--- config.mk ---
export PLATFORM = ihp-sg13g2
export DESIGN_NAME = risc_ctrl_seq_flat
export DESIGN_NICKNAME = d
export VERILOG_FILES = /design/src/rtl/risc_ctrl_seq_if.sv /design/src/rtl/risc_ctrl_seq.sv /design/src/flat_wrapper.sv
export SDC_FILE = /design/constraint.sdc
export NUM_CORES = 1
export LEC_CHECK = 0
export ABC_AREA = 1
export BUFFER_PORTS_ARGS = -buffer_cell sg13g2_buf_2
export CORE_MARGIN = 20
export CORE_UTILIZATION = 53
export CTS_CLUSTER_DIAMETER = 60
export DETAILED_ROUTE_END_ITERATION = 7
export PLACE_DENSITY = 0.8
export SYNTH_ARGS = -nofsm -noshare
export SYNTH_HDL_FRONTEND = slang
export SYNTH_SLANG_ARGS = --single-unit
--- constraint.sdc ---
create_clock -name clk -period 1.94 [get_ports clk]
set_input_delay 0.388 -clock clk [delete_from_list [all_inputs] [get_ports clk]]
set_output_delay 0.388 -clock clk [all_outputs]
set_load 0.02 [all_outputs]
--- src/rtl/risc_ctrl_seq_if.sv ---
// Datapath strobe bundle between the RISC instruction sequencer (master) and
// the datapath/IR decode it controls (slave).
interface risc_ctrl_seq_if #(
  parameter int OPCODE_W = 3,
  parameter int ICNT_W   = 16
);
  logic [OPCODE_W-1:0] opcode;
  logic                zero;
  logic                sel;
  logic                rd;
  logic                wr;
  logic                ld_ir;
  logic                ld_ac;
  logic                ld_pc;
  logic                inc_pc;
  logic                data_e;
  logic                halt;
  logic [2:0]          phase;
  logic [ICNT_W-1:0]   instr_cnt;

  modport master (
    input  opcode, zero,
    output sel, rd, wr, ld_ir, ld_ac, ld_pc, inc_pc, data_e, halt, phase, instr_cnt
  );

  modport slave (
    output opcode, zero,
    input  sel, rd, wr, ld_ir, ld_ac, ld_pc, inc_pc, data_e, halt, phase, instr_cnt
  );
endinterface

--- src/rtl/risc_ctrl_seq.sv ---
// Eight-phase instruction sequencer for the accumulator RISC CPU.
// Optional single-step gating of phase 0 is enabled by defining RISC_CTRL_STEP_EN.
module risc_ctrl_seq #(
  parameter int OPCODE_W = 3,
  parameter int ICNT_W   = 16
) (
  input  logic clk,
  input  logic rst,
`ifdef RISC_CTRL_STEP_EN
  input  logic step,
`endif
  risc_ctrl_seq_if.master bus
);

  typedef enum logic [2:0] {
    INST_ADDR  = 3'd0,
    INST_FETCH = 3'd1,
    INST_LOAD  = 3'd2,
    IDLE       = 3'd3,
    OP_ADDR    = 3'd4,
    OP_FETCH   = 3'd5,
    ALU_OP     = 3'd6,
    STORE      = 3'd7
  } phase_e;

  localparam logic [OPCODE_W-1:0] OP_HLT = OPCODE_W'(0);
  localparam logic [OPCODE_W-1:0] OP_SKZ = OPCODE_W'(1);
  localparam logic [OPCODE_W-1:0] OP_ADD = OPCODE_W'(2);
  localparam logic [OPCODE_W-1:0] OP_AND = OPCODE_W'(3);
  localparam logic [OPCODE_W-1:0] OP_XOR = OPCODE_W'(4);
  localparam logic [OPCODE_W-1:0] OP_LDA = OPCODE_W'(5);
  localparam logic [OPCODE_W-1:0] OP_STO = OPCODE_W'(6);
  localparam logic [OPCODE_W-1:0] OP_JMP = OPCODE_W'(7);
  localparam logic [ICNT_W-1:0]   CNT_MAX = {ICNT_W{1'b1}};

  phase_e            phase_q, phase_d;
  logic              halt_q, halt_d;
  logic [ICNT_W-1:0] cnt_q, cnt_d;
  logic              adv_s;
  logic [2:0]        phase_inc_s;
  logic              aluop_s, is_skz_s, is_sto_s, is_jmp_s;
  logic              sel_s, rd_s, wr_s, ld_ir_s, ld_ac_s, ld_pc_s, inc_pc_s, data_e_s;

  assign phase_inc_s = phase_q + 3'd1;
  assign aluop_s     = (bus.opcode == OP_ADD) || (bus.opcode == OP_AND) ||
                       (bus.opcode == OP_XOR) || (bus.opcode == OP_LDA);
  assign is_skz_s    = (bus.opcode == OP_SKZ);
  assign is_sto_s    = (bus.opcode == OP_STO);
  assign is_jmp_s    = (bus.opcode == OP_JMP);

  // Next phase, halt latch and saturating retire count.
  always_comb begin
    phase_d = phase_q;
    halt_d  = halt_q;
    cnt_d   = cnt_q;
    adv_s   = ~halt_q;
`ifdef RISC_CTRL_STEP_EN
    if ((phase_q == INST_ADDR) && !step) begin
      adv_s = 1'b0;
    end else begin
      adv_s = ~halt_q;
    end
`endif
    if (adv_s) begin
      if ((phase_q == OP_ADDR) && (bus.opcode == OP_HLT)) begin
        // HLT parks in OP_FETCH, whose decode is already silent for non-ALU ops
        halt_d  = 1'b1;
        phase_d = OP_FETCH;
      end else begin
        phase_d = phase_e'(phase_inc_s);
        if ((phase_q == STORE) && (cnt_q != CNT_MAX)) begin
          cnt_d = cnt_q + ICNT_W'(1);
        end else begin
          cnt_d = cnt_q;
        end
      end
    end else begin
      phase_d = phase_q;
    end
  end

  // Sequencer state registers.
  always_ff @(posedge clk or negedge rst) begin
    if (!rst) begin
      phase_q <= INST_ADDR;
      halt_q  <= 1'b0;
      cnt_q   <= {ICNT_W{1'b0}};
    end else begin
      phase_q <= phase_d;
      halt_q  <= halt_d;
      cnt_q   <= cnt_d;
    end
  end

  // Datapath strobe decode from phase, opcode and zero flag.
  always_comb begin
    sel_s    = 1'b0;
    rd_s     = 1'b0;
    wr_s     = 1'b0;
    ld_ir_s  = 1'b0;
    ld_ac_s  = 1'b0;
    ld_pc_s  = 1'b0;
    inc_pc_s = 1'b0;
    data_e_s = 1'b0;
    if (halt_q) begin
      sel_s = 1'b0;
    end else begin
      case (phase_q)
        INST_ADDR:  sel_s = 1'b1;
        INST_FETCH: begin
          sel_s = 1'b1;
          rd_s  = 1'b1;
        end
        INST_LOAD, IDLE: begin
          sel_s   = 1'b1;
          rd_s    = 1'b1;
          ld_ir_s = 1'b1;
        end
        OP_ADDR:    inc_pc_s = 1'b1;
        OP_FETCH:   rd_s = aluop_s;
        ALU_OP: begin
          rd_s     = aluop_s;
          inc_pc_s = is_skz_s & bus.zero;
          ld_pc_s  = is_jmp_s;
          data_e_s = is_sto_s;
        end
        STORE: begin
          rd_s     = aluop_s;
          ld_ac_s  = aluop_s;
          inc_pc_s = is_jmp_s;
          ld_pc_s  = is_jmp_s;
          wr_s     = is_sto_s;
          data_e_s = is_sto_s;
        end
        default: sel_s = 1'b0;
      endcase
    end
  end

  assign bus.sel       = sel_s;
  assign bus.rd        = rd_s;
  assign bus.wr        = wr_s;
  assign bus.ld_ir     = ld_ir_s;
  assign bus.ld_ac     = ld_ac_s;
  assign bus.ld_pc     = ld_pc_s;
  assign bus.inc_pc    = inc_pc_s;
  assign bus.data_e    = data_e_s;
  assign bus.halt      = halt_q;
  assign bus.phase     = phase_q;
  assign bus.instr_cnt = cnt_q;

endmodule

--- src/flat_wrapper.sv ---
// flat-port wrapper written by rule: the top's interface ports become plain ports
module risc_ctrl_seq_flat 
#(
  parameter int OPCODE_W = 3,
  parameter int ICNT_W   = 16
)
  (clk, rst, bus_opcode, bus_zero, bus_sel, bus_rd, bus_wr, bus_ld_ir, bus_ld_ac, bus_ld_pc, bus_inc_pc, bus_data_e, bus_halt, bus_phase, bus_instr_cnt);
  risc_ctrl_seq_if #(.OPCODE_W(OPCODE_W), .ICNT_W(ICNT_W)) bus_i ();
  input  logic clk;
  input  logic rst;
  input wire logic [$bits(bus_i.opcode)-1:0] bus_opcode;
  input wire logic [$bits(bus_i.zero)-1:0] bus_zero;
  output wire logic [$bits(bus_i.sel)-1:0] bus_sel;
  output wire logic [$bits(bus_i.rd)-1:0] bus_rd;
  output wire logic [$bits(bus_i.wr)-1:0] bus_wr;
  output wire logic [$bits(bus_i.ld_ir)-1:0] bus_ld_ir;
  output wire logic [$bits(bus_i.ld_ac)-1:0] bus_ld_ac;
  output wire logic [$bits(bus_i.ld_pc)-1:0] bus_ld_pc;
  output wire logic [$bits(bus_i.inc_pc)-1:0] bus_inc_pc;
  output wire logic [$bits(bus_i.data_e)-1:0] bus_data_e;
  output wire logic [$bits(bus_i.halt)-1:0] bus_halt;
  output wire logic [$bits(bus_i.phase)-1:0] bus_phase;
  output wire logic [$bits(bus_i.instr_cnt)-1:0] bus_instr_cnt;
  assign bus_i.opcode = bus_opcode;
  assign bus_i.zero = bus_zero;
  assign bus_sel = bus_i.sel;
  assign bus_rd = bus_i.rd;
  assign bus_wr = bus_i.wr;
  assign bus_ld_ir = bus_i.ld_ir;
  assign bus_ld_ac = bus_i.ld_ac;
  assign bus_ld_pc = bus_i.ld_pc;
  assign bus_inc_pc = bus_i.inc_pc;
  assign bus_data_e = bus_i.data_e;
  assign bus_halt = bus_i.halt;
  assign bus_phase = bus_i.phase;
  assign bus_instr_cnt = bus_i.instr_cnt;
  risc_ctrl_seq #(.OPCODE_W(OPCODE_W), .ICNT_W(ICNT_W)) u_core (.clk(clk), .rst(rst), .bus(bus_i));
endmodule
==> results of run 1 <==
[sequential cells by signal, indices dropped and copies added (netlist names)]
signal	flops
u_core.bus.halt	1
u_core.bus.instr_cnt	16
u_core.bus.phase	3
[critical path, delay by kind of cell (launching register included)]
| kind | cells | cell delay [ns] |
|---|---|---|
| and+or+nand+nor | 8 | 1.04 |
| buffers and inverters | 4 | 0.41 |
| DFF | 1 | 0.23 |
[cells in the final DEF, fill, tap and decap left out]
master / synthesis / routed
buf_2: 1 / 41
nand2_1: 24 / 24
nand3_1: 19 / 19
inv_1: 18 / 18
dfrbpq_1: 20 / 18
nand2_2: 12 / 12
nor2_1: 10 / 10
buf_1: 1 / 9
nor3_1: 8 / 8
nor2b_1: 5 / 5
xnor2_1: 5 / 5
a21oi_1: 4 / 4
xor2_1: 4 / 4
nor3_2: 3 / 3
o21ai_1: 3 / 3
nand4_1: 2 / 2
nand2b_1: 2 / 2
dfrbpq_2: 0 / 2
nor4_1: 1 / 1
a221oi_1: 1 / 1
and2_1: 1 / 1
[layer usage]
| metal | GRT usage, % | vias up | share of wire, % |
|---|---|---|---|
| Metal5 | 0 | - | 0 |
| Metal4 | 0.273 | 0 | 2.3 |
| Metal3 | 8.34 | 22 | 46 |
| Metal2 | 13.6 | 450 | 52 |
| Metal1 | - | 577 | - |
[area by class of cell]
type	instances	area (µm²)	area share (%)
Sequential cell	20	983	39.3
Inverter	18	98.0	3.91
Clock buffer	5	45.4	1.81
Timing Repair Buffer	45	392	15.7
Multi-Input combinational cell	104	985	39.3
[worst min path at each step]
stage | from | endpoint | slack (ns) | cells past startpoint
floorplan | u_core.bus.instr_cnt[3] | u_core.bus.instr_cnt[3] | 0.33 | 2
global placement | u_core.bus.instr_cnt[15] | u_core.bus.instr_cnt[15] | 0.29 | 2
detailed placement | u_core.bus.instr_cnt[3] | u_core.bus.instr_cnt[3] | 0.30 | 2
CTS | u_core.bus.instr_cnt[3] | u_core.bus.instr_cnt[3] | 0.32 | 2
global route | u_core.bus.instr_cnt[3] | u_core.bus.instr_cnt[3] | 0.34 | 2
finish | u_core.bus.instr_cnt[3] | u_core.bus.instr_cnt[3] | 0.32 | 2
[report_power, final]
part	total, W	switching (W)	internal [W]
sequential	0.000551	0	0.000551
clock	0.000132	0.0000805	0.0000512
combinational	0.0000135	0.00000940	0.00000411
[timing repair]
action	4_1_cts	5_1_grt
resized for setup	0	3
setup buffers	0	3
endpoints found under the setup margin	0	8
hold endpoints to repair	0	0
[per-stage QoR]
step / hold slack [ns] / power [W] / cells
4_1_cts: 0.318 / 0.000700 / 189
5_1_grt: 0.338 / 0.000713 / 192
3_3_place_gp: 0.292 / 0.000573 / 184
3_5_place_dp: 0.302 / 0.000573 / 184
2_1_floorplan: 0.334 / 0.000563 / 145
6_report: 0.315 / 0.000696 / 192
[kinds of logic (layout without fill, tap and decap cells)]
kind of cell              after synthesis  in the layout  share of synthesized area (%)
and+or+nand+nor                        87             87                           36.9
buffers and inverters                  21             68                           6.56
DFF                                    20             20                           46.6
xor gates and xnor gates                9              9                           6.21
AOI/OAI and AO/OA                       8              8                           3.71
==> flow_summary_export.csv, run 1 <==
group,metric,value,unit
worst_setup_path,crit_slowest_cell,"dfrbpq_1",
cts,numCtsBuffers,5,
timing,post-route-min-period,1.80,ns
drt,drt-total-wl,3990,µm
drt,ant_nets,0,
worst_setup_path,timing.rr.start,"u_core.bus.instr_cnt[2]",
placed_design,place_area,2430,µm²
worst_setup_path,path_class,"flip-flop to flip-flop",
timing,slew_violations,0,
power,leakage,73.8,nW
timing,setup_slack,0.136,ns
drt,wl_per_cell,20.8,µm
floorplan,n_tap_cell,0,
cts,ctsHtreeMaxLevel,2,
cts,hold_buffers,0,
placed_design,gp_congestion,0.549,
floorplan,rows,15,
grt,grt.total_usage,5.38,%
worst_setup_path,reg2regPathDepth,12,
synth,syn_area_per_cell,14.5,µm²
synth,ys.flop_type,"dfrbpq_1",
drt,viasPerCell,5.46,
placed_design,dp_slack,0.0501,ns
final_layout,nets,200,
worst_setup_path,critPathMaxFanout,8,
run_status,status,"finished clean",
final_layout,design_area,2500,µm²
worst_setup_path,critPathMaxStageDelay,0.23,ns
floorplan,die-area,10600,µm²
power,powerDensity,278,nW/µm²
cts,clk_latency,0.19,ns
synth,synth_commonest_cells,"nand2_1, dfrbpq_1, nand3_1",
synth,yosysTopAreaCellShare,46.6,%
grt,grt_antenna_before_repair,0,
worst_setup_path,crit_chain,"inv_1, nor3_2, nand4_1, nor3_2, nand3_1, nor3_2, nand3_1, buf_2, buf_1, buf_2, nand3_1, nand2_1",
cts,clock-sinks,20,
placed_design,place_hpwl,3190,µm
worst_setup_path,cp-startpoint,"u_core.bus.instr_cnt[2]",
final_layout,n_antenna_cell,0,
grt,grt_max_degree,9,
final_layout,drive_above_1_share,30.2,%
placed_design,port_buffers,33,
flow_run,cap_violations,0,
cts,cts_tree,"done",
cts,clkTransAtPathRegs,0.05,ns
timing,fmax,554,MHz
floorplan,die_y,103,µm
worst_setup_path,worstSetupStartpointType,"flip-flop",
cts,clk_path_buf_depth,2,
synth,yosysWarningCount,1,
worst_setup_path,cp.arrival,1.88,ns
timing,drv_fanout,0,
final_layout,syn_to_final_growth,19.1,%
drt,vias,1049,
timing,setup-tns-final,0,ns
final_layout,fin_util,70.8,%
floorplan,start_util,59.4,%
worst_setup_path,timing.rr.end,"u_core.bus.instr_cnt[6]",
synth,syn_area,2100,µm²
drt,drc,0,
timing,finalClockSkew,0.00567,ns
synth,synth-seq-cells,20,
timing,relSlewSlack,91.4,%
timing,tightest_slew,0.216,ns
timing,period_share,93.0,%
drt,dr_wl_metal4,93,µm
cts,cts_root_buf,"buf_2",
drt,drt_pass1_iterations,4,
synth,synth.net_count,151,
worst_setup_path,required,2.01,ns
synth,synth_area_leaders,"dfrbpq_1, nand2_1, nand3_1",
worst_setup_path,crit_path_end_kind,"flip-flop",
synth,synth_cell_type_count,21,
timing,timing.final.hold_violations,0,
final_layout,nFillCells,188,
worst_setup_path,reg2reg_slack,0.14,ns
synth,yosysMostFrequentCell,"nand2_1",
worst_setup_path,crit_path_end,"u_core.bus.instr_cnt[6]",
floorplan,io_pins,34,
timing,finalSetupViolCount,0,
synth,synth_cells,145,
grt,grt_pass1_vias,1011,
floorplan,core_area,3540,µm²
drt,wl_metal3,1820,µm
worst_hold_path,hold_class,"flip-flop to flip-flop",
drt,metal2Wirelength,2070,µm
synth,ys_seq_area_share,46.6,%
grt,grt_pass1_wl,6290,µm
floorplan,die_w,103,µm
drt,drtIter0Drc,58,
power,ir_drop,2.65,mV
synth,yosysTopAreaCell,"dfrbpq_1",
grt,globalRouteOverflowTotal,0,
No activity file was read; power rests on OpenSTA's default activity.
==> inputs of run 2 (changes only) <==
Settings changed: CORE_MARGIN 20 to 24, TNS_END_PERCENT set to 20.
==> run 2 against run 1 <==
Sequential share of layout area is 0.40 points lower. Clock power hardly changed. Wire length is 5.2% higher. Core utilization is 4.5 points lower. Non-clock buffer count is 1 higher. Clock skew is 0.0014 ns higher. Global-route usage is 0.53 points lower. Highest routed layer unchanged. Final cell count is 0.52% higher. Hold slack better by 0.0015 ns. Critical endpoint is now u_core.bus.instr_cnt[5]. Largest power group unchanged. First-iteration DRC count is 34% higher. Maximum frequency is 0.98% higher. Combinational power hardly changed.
==> flow_summary_export.csv, run 2 (synthesis results as in run 1) <==
group,metric,value,unit
worst_hold_path,hp-start,"u_core.bus.phase[0]",
placed_design,gp_congestion,0.557,
cts,numCtsBuffers,5,
grt,grt_pass1_wl,6570,µm
floorplan,io_pins,34,
final_layout,largest_register_ffs,16,
timing,drv_fanout,0,
final_layout,n_antenna_cell,0,
final_layout,nets,201,
drt,dr_wl_metal4,120,µm
floorplan,rows,16,
drt,drc,0,
final_layout,drive_above_1_share,28.5,%
worst_setup_path,cp.arrival,1.85,ns
worst_setup_path,reg2reg_slack,0.15,ns
timing,tightest_slew,0.242,ns
drt,drt-total-wl,4190,µm
worst_setup_path,reg2regPathDepth,11,
run_status,status,"finished clean",
floorplan,die-area,12300,µm²
drt,drt_pass1_iterations,4,
grt,grt_antenna_before_repair,0,
worst_setup_path,cp-startpoint,"u_core.bus.instr_cnt[0]",
timing,finalSetupViolCount,0,
cts,clk_path_buf_depth,2,
final_layout,layout_common_cells,"buf_2, nand2_1, dfrbpq_1, nand3_1, inv_1",
cts,ctsHtreeMaxLevel,2,
floorplan,core_area,3800,µm²
floorplan,start_util,55.3,%
worst_setup_path,required,2.01,ns
worst_setup_path,timing.rr.end,"u_core.bus.instr_cnt[5]",
placed_design,port_buffers,33,
power,leakage,92.7,nW
floorplan,die_y,111,µm
placed_design,dp_slack,0.102,ns
grt,grt.total_usage,4.84,%
cts,clkTransAtPathRegs,0.06,ns
cts,clk_latency,0.19,ns
timing,post-route-min-period,1.79,ns
drt,metal2Wirelength,2230,µm
timing,finalClockSkew,0.00703,ns
drt,wl_metal3,1840,µm
worst_setup_path,worstSetupStartpointType,"flip-flop",
worst_setup_path,crit_path_end,"u_core.bus.instr_cnt[5]",
power,powerDensity,277,nW/µm²
worst_setup_path,critPathMaxFanout,8,
cts,cts_tree,"done",
floorplan,die_w,111,µm
timing,slew_violations,0,
grt,grt_pass1_vias,1037,
worst_setup_path,timing.rr.start,"u_core.bus.instr_cnt[0]",
drt,drtIter0Drc,78,
drt,viasPerCell,5.59,
floorplan,n_tap_cell,0,
drt,ant_nets,0,
timing,whs,0.317,ns
final_layout,syn_to_final_growth,19.8,%
flow_run,cap_violations,0,
final_layout,nFillCells,197,
timing,setup-tns-final,0,ns
cts,cts_root_buf,"buf_2",
timing,setup_slack,0.153,ns
timing,fmax,560,MHz
worst_hold_path,hold_class,"flip-flop to flip-flop",
timing,relSlewSlack,90.3,%
timing,timing.final.hold_violations,0,
drt,wl_per_cell,21.7,µm
power,ir_drop,2.87,mV
drt,vias,1078,
cts,clock-sinks,20,
worst_setup_path,path_class,"flip-flop to flip-flop",
worst_setup_path,crit_path_end_kind,"flip-flop",
final_layout,layout_commonest_cell,"buf_2",
power,p_total,0.000698,W
grt,grt_max_degree,9,
timing,period_share,92.1,%
cts,hold_buffers,0,
grt,globalRouteOverflowTotal,0,
placed_design,place_hpwl,3360,µm
run 2: cell count changes in the layout (fill, tap and decap cells not counted):
cell / before / now
dfrbpq_2: 2 / 0
dfrbpq_1: 18 / 20
buf_1: 9 / 11
buf_2: 41 / 39
buf_8: 0 / 1
run 2: worst min path at each step:
stage | to | cells past startpoint
2_1_floorplan | u_core.bus.instr_cnt[3] | 2
3_3_place_gp | u_core.bus.instr_cnt[3] | 2
3_5_place_dp | u_core.bus.instr_cnt[3] | 2
4_1_cts | u_core.bus.instr_cnt[3] | 2
5_1_grt | u_core.bus.phase[0] | 1
6_report | u_core.bus.phase[0] | 1
run 2: timing repair:
action	in CTS	in global routing
endpoints found under the setup margin	0	12
gates resized for setup	0	1
setup buffers	0	4
run 2: cell type report:
class / instances / area (µm²) / share of cell area [%]
Multi-Input combinational cell: 104 / 985 / 39.1
Sequential cell: 20 / 980 / 38.9
Inverter: 18 / 98.0 / 3.89
Timing Repair Buffer: 46 / 412 / 16.3
Clock buffer: 5 / 45.4 / 1.80
run 2: critical path, cell delays in order, from the launching register on:
cell      delay, ns
dfrbpq_1       0.25
nand2_2        0.10
nor3_2         0.14
nand4_1        0.18
nor3_2         0.16
nand3_1        0.19
nor3_2         0.11
nand3_1        0.12
buf_1          0.15
buf_2          0.14
nand3_1        0.06
nand2_1        0.06
run 2: layer usage:
layer / GRT usage (%) / part of all wire (%)
Metal2: 12.1 / 53
Metal3: 7.78 / 44
Metal4: 0 / 2.9
Metal5: 0 / 0
run 2: power breakdown:
part / switching, W / internal (W)
Sequential: 0 / 0.000550
Clock: 0.0000826 / 0.0000513
Combinational: 0.00000934 / 0.00000411
Total: 0.0000920 / 0.000606
run 2: metrics by stage:
step           cell area, µm²  utilization [%]  cells
6_report                 2520             66.3    193
2_1_floorplan            2100                -    145
4_1_cts                  2490             65.5    189
3_3_place_gp             2440             64.3    184
5_1_grt                  2520             66.3    193
3_5_place_dp             2440             64.3    184
==> inputs of run 3 (changes only) <==
Settings changed: BUFFER_PORTS_ARGS -buffer_cell sg13g2_buf_2 to unset, CORE_AREA set to 24 24 87 90, CORE_MARGIN 24 to unset, CORE_UTILIZATION 53 to unset, DIE_AREA set to 0 0 111 114, DONT_BUFFER_PORTS set to 1, PLACE_DENSITY 0.8 to 0.71, SETUP_SLACK_MARGIN set to 0.3.
==> run 3 against run 2 <==
Die area rose by 2.7%. First-iteration DRC count rose by 6.4%. Clock power rose by 17%. Final cell count fell by 10%. Sequential power barely moved. Cell area fell by 6.0%. Wire length rose by 1.9%. Sequential cell count did not move. Critical path depth did not move. Sequential share of layout area rose by 2.9 points. Largest cell class unchanged.
==> flow_summary_export.csv, run 3 (synthesis results as in run 1) <==
group,metric,value,unit
run_status,status,"finished clean",
worst_setup_path,required,2.03,ns
final_layout,fin_util,62.3,%
floorplan,n_tap_cell,0,
final_layout,largest_register_ffs,16,
drt,viasPerCell,6.05,
cts,clock-sinks,20,
floorplan,start_util,55.3,%
drt,wl_per_cell,24.7,µm
power,internal_power,0.000620,W
final_layout,layout_common_cells,"nand2_1, buf_1, nand3_1, inv_1, dfrbpq_1",
cts,clkTransAtPathRegs,0.07,ns
drt,drt_pass1_iterations,5,
grt,grt_max_degree,21,
power,switchingPower,0.0000918,W
floorplan,io_pins,34,
timing,tightest_slew,0.354,ns
drt,vias,1047,
final_layout,drive_above_1_share,21.4,%
timing,relSlewSlack,85.9,%
timing,finalClockSkew,0.0148,ns
grt,grt_pass1_vias,1011,
floorplan,die_y,114,µm
cts,ctsHtreeMaxLevel,2,
flow_run,cap_violations,0,
floorplan,core_area,3800,µm²
worst_setup_path,path_class,"flip-flop to flip-flop",
timing,post-route-min-period,1.62,ns
floorplan,die_w,111,µm
cts,cts_tree,"done",
floorplan,rows,16,
grt,grt_pass1_wl,6600,µm
worst_hold_path,hold_class,"primary input to asynchronous set/reset pin",
power,seqPwrFrac,77.3,%
cts,clk_latency,0.20,ns
timing,setup_slack,0.323,ns
placed_design,gp_congestion,0.515,
timing,timing.final.hold_violations,0,
drt,drt-total-wl,4270,µm
cts,numCtsBuffers,5,
power,ir_drop,2.12,mV
grt,grt_antenna_before_repair,0,
floorplan,die-area,12700,µm²
timing,drv_fanout,0,
grt,grt.total_usage,4.81,%
timing,period_share,83.4,%
drt,ant_nets,0,
power,leakage,97.4,nW
drt,drtIter0Drc,83,
cts,cts_root_buf,"buf_2",
placed_design,place_hpwl,3120,µm
final_layout,n_antenna_cell,0,
worst_setup_path,worstSetupStartpointType,"flip-flop",
timing,fmax,618,MHz
worst_setup_path,cp.arrival,1.71,ns
placed_design,dp_slack,0.0268,ns
grt,globalRouteOverflowTotal,0,
power,powerDensity,301,nW/µm²
placed_design,port_buffers,0,
placed_design,place_area,2140,µm²
final_layout,syn_to_final_growth,12.6,%
final_layout,design_area,2370,µm²
timing,slew_violations,0,
worst_setup_path,critPathMaxFanout,4,
power,power_frac_clock,22.1,%
final_layout,layout_commonest_cell,"nand2_1",
timing,grt_setup_unrepaired,"yes",
timing,finalSetupViolCount,0,
final_layout,nFillCells,213,
worst_setup_path,crit_path_end_kind,"flip-flop",
final_layout,nets,178,
timing,whs,0.279,ns
power,p_sw_share,12.9,%
cts,clk_path_buf_depth,2,
drt,drc,0,
timing,setup-tns-final,0,ns
power,pwr-share-comb,0.6,%
[run 3: cell types whose count changed in the layout (fill, tap and decap cells not counted), sizes merged]
| cell | delta |
|---|---|
| buf | -20 |
[run 3: cell type report]
class	instances	area, µm²	area share, %
sequential	20	989	41.8
inverter	18	102	4.29
clock buffer	8	67.1	2.84
timing repair buffer	23	207	8.74
multi-input combinational	104	1000	42.4
[run 3: final timing paths]
kind | startpoint | endpoint | slack, ns | cells past startpoint
worst min register to register | u_core.bus.instr_cnt[3] | u_core.bus.instr_cnt[3] | 0.34 | 2
worst max register to register | u_core.bus.instr_cnt[1] | u_core.bus.instr_cnt[12] | 0.32 | 11
max in group asynchronous | rst | u_core.bus.instr_cnt[4] | 1.62 | 0
worst max-delay path | u_core.bus.instr_cnt[1] | u_core.bus.instr_cnt[12] | 0.32 | 11
worst min-delay path | rst | u_core.bus.instr_cnt[14] | 0.28 | 0
min in group clk | u_core.bus.instr_cnt[3] | u_core.bus.instr_cnt[3] | 0.34 | 2
[run 3: critical path, cell delays in order, from the launching register on]
cell and delay [ns]:
dfrbpq_2 0.26, nand2_2 0.08, nor3_2 0.09, nand4_1 0.18
nor3_2 0.14, nand3_1 0.16, nor3_2 0.13, nand3_1 0.14
buf_2 0.14, buf_1 0.08, nand3_1 0.05, nand2_1 0.08
[run 3: timing repair]
item | in CTS | in global routing
setup buffers | 5 | 9
pin swaps | 5 | 10
resized for setup | 5 | 10
hold buffers | 0 | 0
setup endpoints to repair | 16 | 18
[run 3: per-layer routing]
metal / wire [µm] / GRT usage, % / share of wire, % / up-vias
Metal4: 134 / 0 / 3.1 / 2
Metal3: 1890 / 7.62 / 44 / 37
Metal1: - / - / - / 538
Metal5: 23 / 0 / 0.54 / -
Metal2: 2230 / 12.2 / 52 / 470
[run 3: power groups by stage]
stage          registers (W)   logic (W)  clock network [W]
2_1_floorplan       0.000561  0.00000297                  0
3_3_place_gp        0.000560  0.00000334                  0
3_5_place_dp        0.000560  0.00000372                  0
4_1_cts             0.000550  0.00000400           0.000162
5_1_grt             0.000549  0.00000467           0.000178
6_report            0.000551  0.00000412           0.000157
[run 3: metrics by stage]
stage                     instances  total power (W)
after floorplan                 145         0.000564
after global placement          151         0.000564
after detailed placement        151         0.000564
after CTS                       164         0.000716
after global routing            173         0.000731
final                           173         0.000712
